[src/rtl/alu_exec.sv]
// RV32I integer execution unit: one issued op per cycle, registered result on the exc_* bus.
// Op encodings and default widths live in alu_exec_pkg; the issuing RS must use the same package.
package alu_exec_pkg;
    localparam int unsigned OP_LOG_DEF  = 6;
    localparam int unsigned ROB_LOG_DEF = 4;

    localparam logic [OP_LOG_DEF-1:0] OP_NOP   = 6'd0;
    localparam logic [OP_LOG_DEF-1:0] OP_LUI   = 6'd1;
    localparam logic [OP_LOG_DEF-1:0] OP_AUIPC = 6'd2;
    localparam logic [OP_LOG_DEF-1:0] OP_JAL   = 6'd3;
    localparam logic [OP_LOG_DEF-1:0] OP_JALR  = 6'd4;
    localparam logic [OP_LOG_DEF-1:0] OP_BEQ   = 6'd5;
    localparam logic [OP_LOG_DEF-1:0] OP_BNE   = 6'd6;
    localparam logic [OP_LOG_DEF-1:0] OP_BLT   = 6'd7;
    localparam logic [OP_LOG_DEF-1:0] OP_BGE   = 6'd8;
    localparam logic [OP_LOG_DEF-1:0] OP_BLTU  = 6'd9;
    localparam logic [OP_LOG_DEF-1:0] OP_BGEU  = 6'd10;
    localparam logic [OP_LOG_DEF-1:0] OP_ADDI  = 6'd11;
    localparam logic [OP_LOG_DEF-1:0] OP_SLTI  = 6'd12;
    localparam logic [OP_LOG_DEF-1:0] OP_SLTIU = 6'd13;
    localparam logic [OP_LOG_DEF-1:0] OP_XORI  = 6'd14;
    localparam logic [OP_LOG_DEF-1:0] OP_ORI   = 6'd15;
    localparam logic [OP_LOG_DEF-1:0] OP_ANDI  = 6'd16;
    localparam logic [OP_LOG_DEF-1:0] OP_SLLI  = 6'd17;
    localparam logic [OP_LOG_DEF-1:0] OP_SRLI  = 6'd18;
    localparam logic [OP_LOG_DEF-1:0] OP_SRAI  = 6'd19;
    localparam logic [OP_LOG_DEF-1:0] OP_ADD   = 6'd20;
    localparam logic [OP_LOG_DEF-1:0] OP_SUB   = 6'd21;
    localparam logic [OP_LOG_DEF-1:0] OP_SLL   = 6'd22;
    localparam logic [OP_LOG_DEF-1:0] OP_SLT   = 6'd23;
    localparam logic [OP_LOG_DEF-1:0] OP_SLTU  = 6'd24;
    localparam logic [OP_LOG_DEF-1:0] OP_XOR   = 6'd25;
    localparam logic [OP_LOG_DEF-1:0] OP_SRL   = 6'd26;
    localparam logic [OP_LOG_DEF-1:0] OP_SRA   = 6'd27;
    localparam logic [OP_LOG_DEF-1:0] OP_OR    = 6'd28;
    localparam logic [OP_LOG_DEF-1:0] OP_AND   = 6'd29;
endpackage

module alu_exec
    import alu_exec_pkg::*;
#(
    parameter int unsigned OP_LOG  = OP_LOG_DEF,
    parameter int unsigned ROB_LOG = ROB_LOG_DEF
) (
    input  logic               clk,
    input  logic               rst,
    input  logic               rdy,
    input  logic               jump_flag,
    input  logic               FU_enable,
    input  logic [OP_LOG-1:0]  FU_op,
    input  logic [31:0]        FU_Vj,
    input  logic [31:0]        FU_Vk,
    input  logic [31:0]        FU_Imm,
    input  logic [ROB_LOG-1:0] FU_DestRob,
    input  logic [31:0]        FU_CurPC,
    output logic               exc_valid,
    output logic [ROB_LOG-1:0] exc_RobId,
    output logic [31:0]        exc_value,
    output logic               exc_jump,
    output logic [31:0]        exc_target
);

    logic               r_valid;
    logic [ROB_LOG-1:0] r_rob;
    logic [31:0]        r_value;
    logic               r_jump;
    logic [31:0]        r_target;

    logic        w_is_imm;
    logic [31:0] w_b;
    logic [4:0]  w_shamt;
    logic [31:0] w_pc4;
    logic [31:0] w_pcimm;
    logic [31:0] w_jalr_sum;
    logic [31:0] w_value;
    logic        w_jump;
    logic [31:0] w_target;

    assign w_is_imm   = FU_op inside {OP_ADDI, OP_SLTI, OP_SLTIU, OP_XORI, OP_ORI,
                                      OP_ANDI, OP_SLLI, OP_SRLI, OP_SRAI};
    assign w_b        = w_is_imm ? FU_Imm : FU_Vk;
    assign w_shamt    = w_b[4:0];
    assign w_pc4      = FU_CurPC + 32'd4;
    assign w_pcimm    = FU_CurPC + FU_Imm;
    assign w_jalr_sum = FU_Vj + FU_Imm;

    // Result, control-transfer decision and next PC for the op being issued.
    always_comb begin
        w_value  = 32'd0;
        w_jump   = 1'b0;
        w_target = w_pc4;
        case (FU_op)
            OP_ADD,  OP_ADDI:  w_value = FU_Vj + w_b;
            OP_SUB:            w_value = FU_Vj - w_b;
            OP_SLL,  OP_SLLI:  w_value = FU_Vj << w_shamt;
            OP_SRL,  OP_SRLI:  w_value = FU_Vj >> w_shamt;
            OP_SRA,  OP_SRAI:  w_value = 32'($signed(FU_Vj) >>> w_shamt);
            OP_SLT,  OP_SLTI:  w_value = {31'd0, $signed(FU_Vj) < $signed(w_b)};
            OP_SLTU, OP_SLTIU: w_value = {31'd0, FU_Vj < w_b};
            OP_XOR,  OP_XORI:  w_value = FU_Vj ^ w_b;
            OP_OR,   OP_ORI:   w_value = FU_Vj | w_b;
            OP_AND,  OP_ANDI:  w_value = FU_Vj & w_b;
            OP_LUI:            w_value = FU_Imm;
            OP_AUIPC:          w_value = w_pcimm;
            OP_JAL: begin
                w_value = w_pc4;
                w_jump  = 1'b1;
            end
            OP_JALR: begin
                w_value  = w_pc4;
                w_jump   = 1'b1;
                w_target = {w_jalr_sum[31:1], 1'b0};
            end
            OP_BEQ:  w_jump = (FU_Vj == FU_Vk);
            OP_BNE:  w_jump = (FU_Vj != FU_Vk);
            OP_BLT:  w_jump = ($signed(FU_Vj) < $signed(FU_Vk));
            OP_BGE:  w_jump = ($signed(FU_Vj) >= $signed(FU_Vk));
            OP_BLTU: w_jump = (FU_Vj < FU_Vk);
            OP_BGEU: w_jump = (FU_Vj >= FU_Vk);
            default: w_value = 32'd0;
        endcase
        // JAL and taken branches are PC-relative; JALR already set its own target.
        if (w_jump && (FU_op != OP_JALR)) begin
            w_target = w_pcimm;
        end
    end

    // Single result stage; flush clears everything and drops a same-cycle issue.
    always_ff @(posedge clk) begin
        if (rst || jump_flag) begin
            r_valid  <= 1'b0;
            r_rob    <= '0;
            r_value  <= 32'd0;
            r_jump   <= 1'b0;
            r_target <= 32'd0;
        end else if (rdy) begin
            r_valid <= FU_enable;
            if (FU_enable) begin
                r_rob    <= FU_DestRob;
                r_value  <= w_value;
                r_jump   <= w_jump;
                r_target <= w_target;
            end
        end
    end

    assign exc_valid  = r_valid;
    assign exc_RobId  = r_rob;
    assign exc_value  = r_value;
    assign exc_jump   = r_jump;
    assign exc_target = r_target;

endmodule

[config.mk]
export PLATFORM = asap7
export DESIGN_NAME = alu_exec
export DESIGN_NICKNAME = d
export VERILOG_FILES = /design/src/rtl/alu_exec.sv
export SDC_FILE = /design/constraint.sdc
export NUM_CORES = 1
export LEC_CHECK = 0
export BUFFER_PORTS_ARGS = -buffer_cell BUFx2_ASAP7_75t_R
export CAP_MARGIN = 20
export CORE_ASPECT_RATIO = 0.9
export CORE_MARGIN = 3
export CORE_UTILIZATION = 42
export CORNER = BC
export CTS_CLUSTER_SIZE = 10
export DETAILED_ROUTE_END_ITERATION = 10
export PLACE_DENSITY = 0.72
export SYNTH_ARGS = -nofsm -noshare
export SYNTH_HDL_FRONTEND = slang
export SYNTH_SLANG_ARGS = --single-unit
[constraint.sdc]
# times in ps, capacitances in fF
create_clock -name clk -period 800 [get_ports clk]
set_input_delay 120 -clock clk [delete_from_list [all_inputs] [get_ports clk]]
set_output_delay 120 -clock clk [all_outputs]
set_load 1 [all_outputs]
======== After elaboration in Yosys (flattened, before gate mapping) ========
Cells that the tools add are included.
storage, ports and cells
  flip-flop bits (word level) ............. 70
  latch bits .............................. 0
  bits in writable memories ............... 0
  ROM bits ................................ 0
  input port bits ......................... 143
  output and inout bits ................... 70
  word-level logic and storage cells ...... 73
  memories kept ........................... 0
operators by class
  $add $sub $neg .......................... 5
  $mul .................................... 0
  div/mod/pow operators ................... 0
  $lt $le $gt $ge ......................... 6
  eq/ne operators ......................... 32
  shift-type cells ........................ 3
  mux-type cells .......................... 5
  bitwise operators ....................... 3
  reductions and logical operators ........ 14
operators with widths
  kind                                                                    number
  32-bit one-hot mux with 13 select lines                                 1
  32-bit < comparator                                                     4
  32-bit adder                                                            3
  32-bit 2-to-1 mux                                                       3
  6-bit by 5-bit equality test with 1-bit output (second input constant)  14
  32-bit >= comparator                                                    2
  6-bit by 4-bit equality test with 1-bit output (second input constant)  8
  32-bit by 3-bit adder with 32-bit output (second input constant)        1
  32-bit AND                                                              1
  32-bit equality test                                                    1
  32-bit != test                                                          1
  32-bit OR                                                               1
  32-bit by 5-bit << shifter with 32-bit output                           1
  32-bit by 5-bit right shift with 32-bit output                          1
  32-bit by 5-bit >>> shifter with 32-bit output                          1
  32-bit subtractor                                                       1
  32-bit XOR                                                              1
  6-bit by 3-bit equality test with 1-bit output (second input constant)  4
  2-bit OR reduction                                                      10
  6-bit by 2-bit equality test with 1-bit output (second input constant)  2
  9-bit nonzero test                                                      1
  1-bit one-hot mux with 7 select lines                                   1
  6-bit by 1-bit equality test with 1-bit output (second input constant)  1
  6-bit by 3-bit != test with 1-bit output (second input constant)        1
  other kinds (3)                                                         3

======== Depth between registers and ports, before layout ========
  depth in word-level cells ............... 5
  mapped depth ............................ 19
  mapped depth without buffers ............ 16

======== Worst setup path before layout ========
Ideal clock, no wire load.
  path type ............................... input port to flip-flop
  from .................................... in FU_op[1]
  to ...................................... reg r_value[16] (netlist: exc_value[16])
  setup time .............................. 10.1 ps
  data arrival time ....................... 533.1 ps
  data required time ...................... 789.9 ps
  slack ................................... 256.8 ps
  stages on the path ...................... 18
  buffers on the path ..................... 4
  cell sequence ........................... BUFx4f > AOI21x1 > OR3x2 > AOI211x1 > INVx1 > BUFx2 > BUFx2 > BUFx2 > FAx1 > MAJx2 > MAJx2 > AND4x1 > OA21x2 > OA21x2 > OR2x2 > XNOR2x2 > AO221x1 > OA211x2
between the ends
  word-level cells in the longest chain between the ends .. 5
  elaborated cells between the ends (all ways) .. 44
  those cells by class .................... add/sub (2); eq/ne (23); shift (3); mux (2); bitwise (3); reduce/logical (11)
RTL lines
  element                                                                                                           line    source
  start, declared                                                                                                   50      input logic [OP_LOG-1:0] FU_op,
  6-bit by 4-bit equality test with 1-bit output or 6-bit by 5-bit equality test with 1-bit output (tied branches)  79, 92
  9-bit nonzero test                                                                                                79      assign w_is_imm = FU_op inside {OP_ADDI, OP_SLTI, OP_SLTIU, OP_XORI, OP_ORI,
  32-bit 2-to-1 mux                                                                                                 81      assign w_b = w_is_imm ? FU_Imm : FU_Vk;
  32-bit adder, or another cell as far along                                                                        93      OP_ADD, OP_ADDI: w_value = FU_Vj + w_b;
  32-bit one-hot mux with 13 select lines *                                                                         92      case (FU_op)
  end signal, assigned                                                                                              140     r_value <= w_value;
  end, declared                                                                                                     65      logic [31:0] r_value;
Every way passes the cells marked *; elsewhere a longest branch is shown, timed or not.
A chain may end at the register's enable or synchronous reset.

======== Worst setup path in the final report ========
  from .................................... in FU_op[3]
  to ...................................... reg r_value[0] (netlist: exc_value[0])
between the ends
  word-level cells in the longest chain between the ends .. 5
  elaborated cells between the ends (all ways) .. 46
  those cells by class .................... add/sub (2); order compare (2); eq/ne (23); shift (3); mux (2); bitwise (3); reduce/logical (11)
RTL lines
  element                                                                                                           line
  6-bit by 4-bit equality test with 1-bit output or 6-bit by 5-bit equality test with 1-bit output (tied branches)  79, 92
  9-bit nonzero test                                                                                                79
  32-bit 2-to-1 mux                                                                                                 81
  32-bit adder, or another cell as far along                                                                        93
  32-bit one-hot mux with 13 select lines *                                                                         92
Marks and branches as above.

==> flow_summary_export.csv <==
group,metric,value,unit
cells_and_area,nets,2974,
sta,hold_viol,0,
die,design.portCount,213,
clock_tree,clk_path_buf_depth,2,
synthesis,yosys_warnings,1,
route,final_antenna_net_count,0,
pwr,power_density,3298,nW/um2
clock_tree,post_cts_resize_count,0,
setup_path,critPathLaunch,"FU_op[3]",
die,die_y,31.77,um
global_route,grt_pass1_vias,23837,
setup_path,cp.arrival,648,ps
synthesis,yosysTopAreaCellShare,7.566,%
status,status,"finished clean",
synthesis,synth_nets,2987,
flow_run,cap_violations,0,
setup_path,critPathCapture,"exc_value[0]$_SDFFE_PP0P_",
sta,rsz0062_at_grt,"no",
die,num_rows,94,
sta,worst_slew_pin_slew,205.1,ps
clock_tree,cts_tree,"built",
sta,max_freq,1.635,GHz
die,placeableCoreArea,725.0,um2
clock_tree,clock-sinks,70,
clock_tree,numCtsBuffers,9,
synthesis,netlist_instances,2839,
cells_and_area,antennaDiodeCount,0,
setup_path,critical_path_class,"in -> reg",
sta,finalMaxSlewViolations,0,
sta,setup_viol,0,
cells_and_area,area.growth.synth_to_final,2.527,%
setup_path,r2r_cells,4,
sta,layout_min_cycle_time,611.8,ps
synthesis,synth.avg_cell_area,0.1091,um2
min_path,min_path_type,"reg -> reg",
synthesis,yosysUniqueCellTypes,47,
sta,fin_tns_setup,0,ps
clock_tree,clk_pin_slew_worst_paths,17,ps
cells_and_area,drive_gt1_share,45.85,%
setup_path,critPathMaxFanout,33,
die,initial_core_util,42.74,%
place,io_buffers,212,
clock_tree,clk_latency,45,ps
route,vias,29949,
setup_path,cp-end-kind,"register",
sta,slew_headroom,35.92,%
route,drc,0,
pwr,total_power,1048,uW
setup_path,r2r-end,"exc_value[21]$_SDFFE_PP0P_",
clock_tree,root_buffer,"BUFx8",
sta,fin_skew,0,ps
clock_tree,htree_levels,3,
global_route,grt_usage,11.74,%
clock_tree,cts_setup_buffers,0,
setup_path,r2r_start,"exc_value[21]$_SDFFE_PP0P_",
place,dp_hpwl,9.260,mm
route,wl_per_cell,3.741,um
route,viasPerCell,9.765,
global_route,grt_first_pass_wirelength,15.74,mm
sta,final.period_utilization,76.47,%
synthesis,synth_top_cell_by_area,"AND2x2",
setup_path,required,836,ps
die,die_area,1100,um2
synthesis,ys_seq_area_share,6.588,%
route,wl,11.47,mm
setup_path,r2r_slack,698,ps
synthesis,yosys-top-cells-area,"AND2x2, XNOR2x2, AO21x1",
place,gp_congestion,0.7193,
synthesis,ys_ff_latch,70,
pwr,total_leakage_power,0.2222,uW
pwr,ir_drop,1578,uV
synthesis,netlist_area,309.9,um2
global_route,gr-total-overflow,0,
setup_path,start_kind,"primary input",
route,detailedRoute.firstIterationViolations,966,
clock_tree,ctsHoldBuffers,0,
route,first_pass_iters,5,
global_route,grt_max_degree,73,
die,die_w,34.63,um
[cell usage after synthesis, drive strengths merged]
cell,n
AND2,268
AND3,207
AND4,84
AND5,7
AO21,245
AO211,23
AO22,24
AO221,106
AO222,4
AO31,9
AO32,29
AO33,2
AOI21,52
AOI211,21
AOI22,19
AOI221,11
BUF,257
DFFHQN,70
FA,5
INV,185
MAJ,123
NAND2,169
NAND3,8
NOR2,80
NOR3,7
OA21,131
OA211,133
OA22,8
OA31,22
OAI21,42
OAI22,16
OR2,69
OR3,100
OR4,46
OR5,6
XNOR2,142
XOR2,109
[registers in the layout, summed over array words and instances, names as in the netlist]
register / cells
exc_jump: 1
exc_target: 32
exc_valid: 1
exc_RobId: 4
exc_value: 32
[cell type report]
type,count,area [um2]
Fill cell,3870,407.3
Multi-Input combinational cell,2327,261.8
Sequential cell,70,20.41
Timing Repair Buffer,233,17.47
Inverter,185,8.121
Tap cell,236,6.882
Clock buffer,14,2.829
Clock inverter,2,0.1895
[critical path: stages]
cell      delay [ps]
BUFx2             42
INVx1             60
OR3x2             71
AND2x2            46
AO21x1            21
BUFx3             23
NOR2x1            65
AND2x2            40
AND3x1            22
OR4x1             19
AOI221x1          23
OA211x2           41
AOI211x1          10
[cell families after synthesis]
group | synth area share (%)
DFF | 6.588
AOI/OAI and AO/OA | 35.09
adders and majority gates | 5.538
and+or+nand+nor | 30.85
buffers and inverters | 8.926
xor gates and xnor gates | 13.00
[placed cells by master (no fill, tap or decap), types with 3 or more instances in the layout]
master and instances:
XOR2x2 109, NAND3x1 8, AOI211x1 21, BUFx3 18, OR2x2 68, AO211x2 23
AO31x2 9, AOI221x1 11, AO221x1 106, OAI22x1 16, NAND2x1 166, BUFx8 9
NOR3x1 7, INVx1 183, AOI22x1 19, OA22x2 8, OR5x1 6, AO222x2 4
AO21x1 244, OA211x2 133, FAx1 5, XNOR2x2 140, MAJx2 123, AO22x1 24
DFFHQNx1 70, OR3x1 99, AOI21x1 52, AND2x2 268, BUFx6f 3, AO32x1 29
AND3x1 206, OA21x2 131, OAI21x1 42, NAND2x2 3, AND5x1 7, BUFx2 214
AND4x1 84, OR4x1 46, OA31x2 22, NOR2x1 80
[report_power, final]
group | internal (uW) | switching (uW) | total, uW
Clock | 97.3 | 61.4 | 159
Combinational | 354 | 395 | 750
Sequential | 138 | 1.64 | 139
Total | 589 | 458 | 1050
[layer usage]
layer | GRT usage [%] | wire length (um) | vias to the layer above
M1 | - | - | 10266
M2 | 26.34 | 3578 | 15620
M3 | 20.05 | 4628 | 3558
M4 | 7.338 | 2506 | 463
M5 | 3.926 | 700 | 36
M6 | 0.2374 | 43 | 6
M7 | 0.1573 | 16 | -
[per-stage QoR]
stage	util, %	setup slack, ps	area (um2)	hold slack [ps]	std cells
after global routing	43.82	190.6	317.7	42.34	3067
after global placement	43.40	162.5	314.7	40.34	3051
after CTS	43.82	217.2	317.7	41.03	3067
after detailed placement	43.40	161.6	314.7	40.46	3051
final	43.82	188.2	317.7	40.82	3067
after floorplan	-	256.8	309.9	38.93	2839
[worst min-delay path by stage]
stage | from | endpoint | slack (ps) | cells after the start
after global placement | exc_target[23]$_SDFFE_PP0P_ | exc_target[23]$_SDFFE_PP0P_ | 40 | 1
after CTS | exc_target[24]$_SDFFE_PP0P_ | exc_target[24]$_SDFFE_PP0P_ | 41 | 1
after global routing | exc_target[23]$_SDFFE_PP0P_ | exc_target[23]$_SDFFE_PP0P_ | 42 | 1
after floorplan | exc_target[23]$_SDFFE_PP0P_ | exc_target[23]$_SDFFE_PP0P_ | 39 | 1
after detailed placement | exc_target[24]$_SDFFE_PP0P_ | exc_target[24]$_SDFFE_PP0P_ | 40 | 1
final | exc_target[24]$_SDFFE_PP0P_ | exc_target[24]$_SDFFE_PP0P_ | 41 | 1
Note: power is estimated with default switching activity, not from simulation.
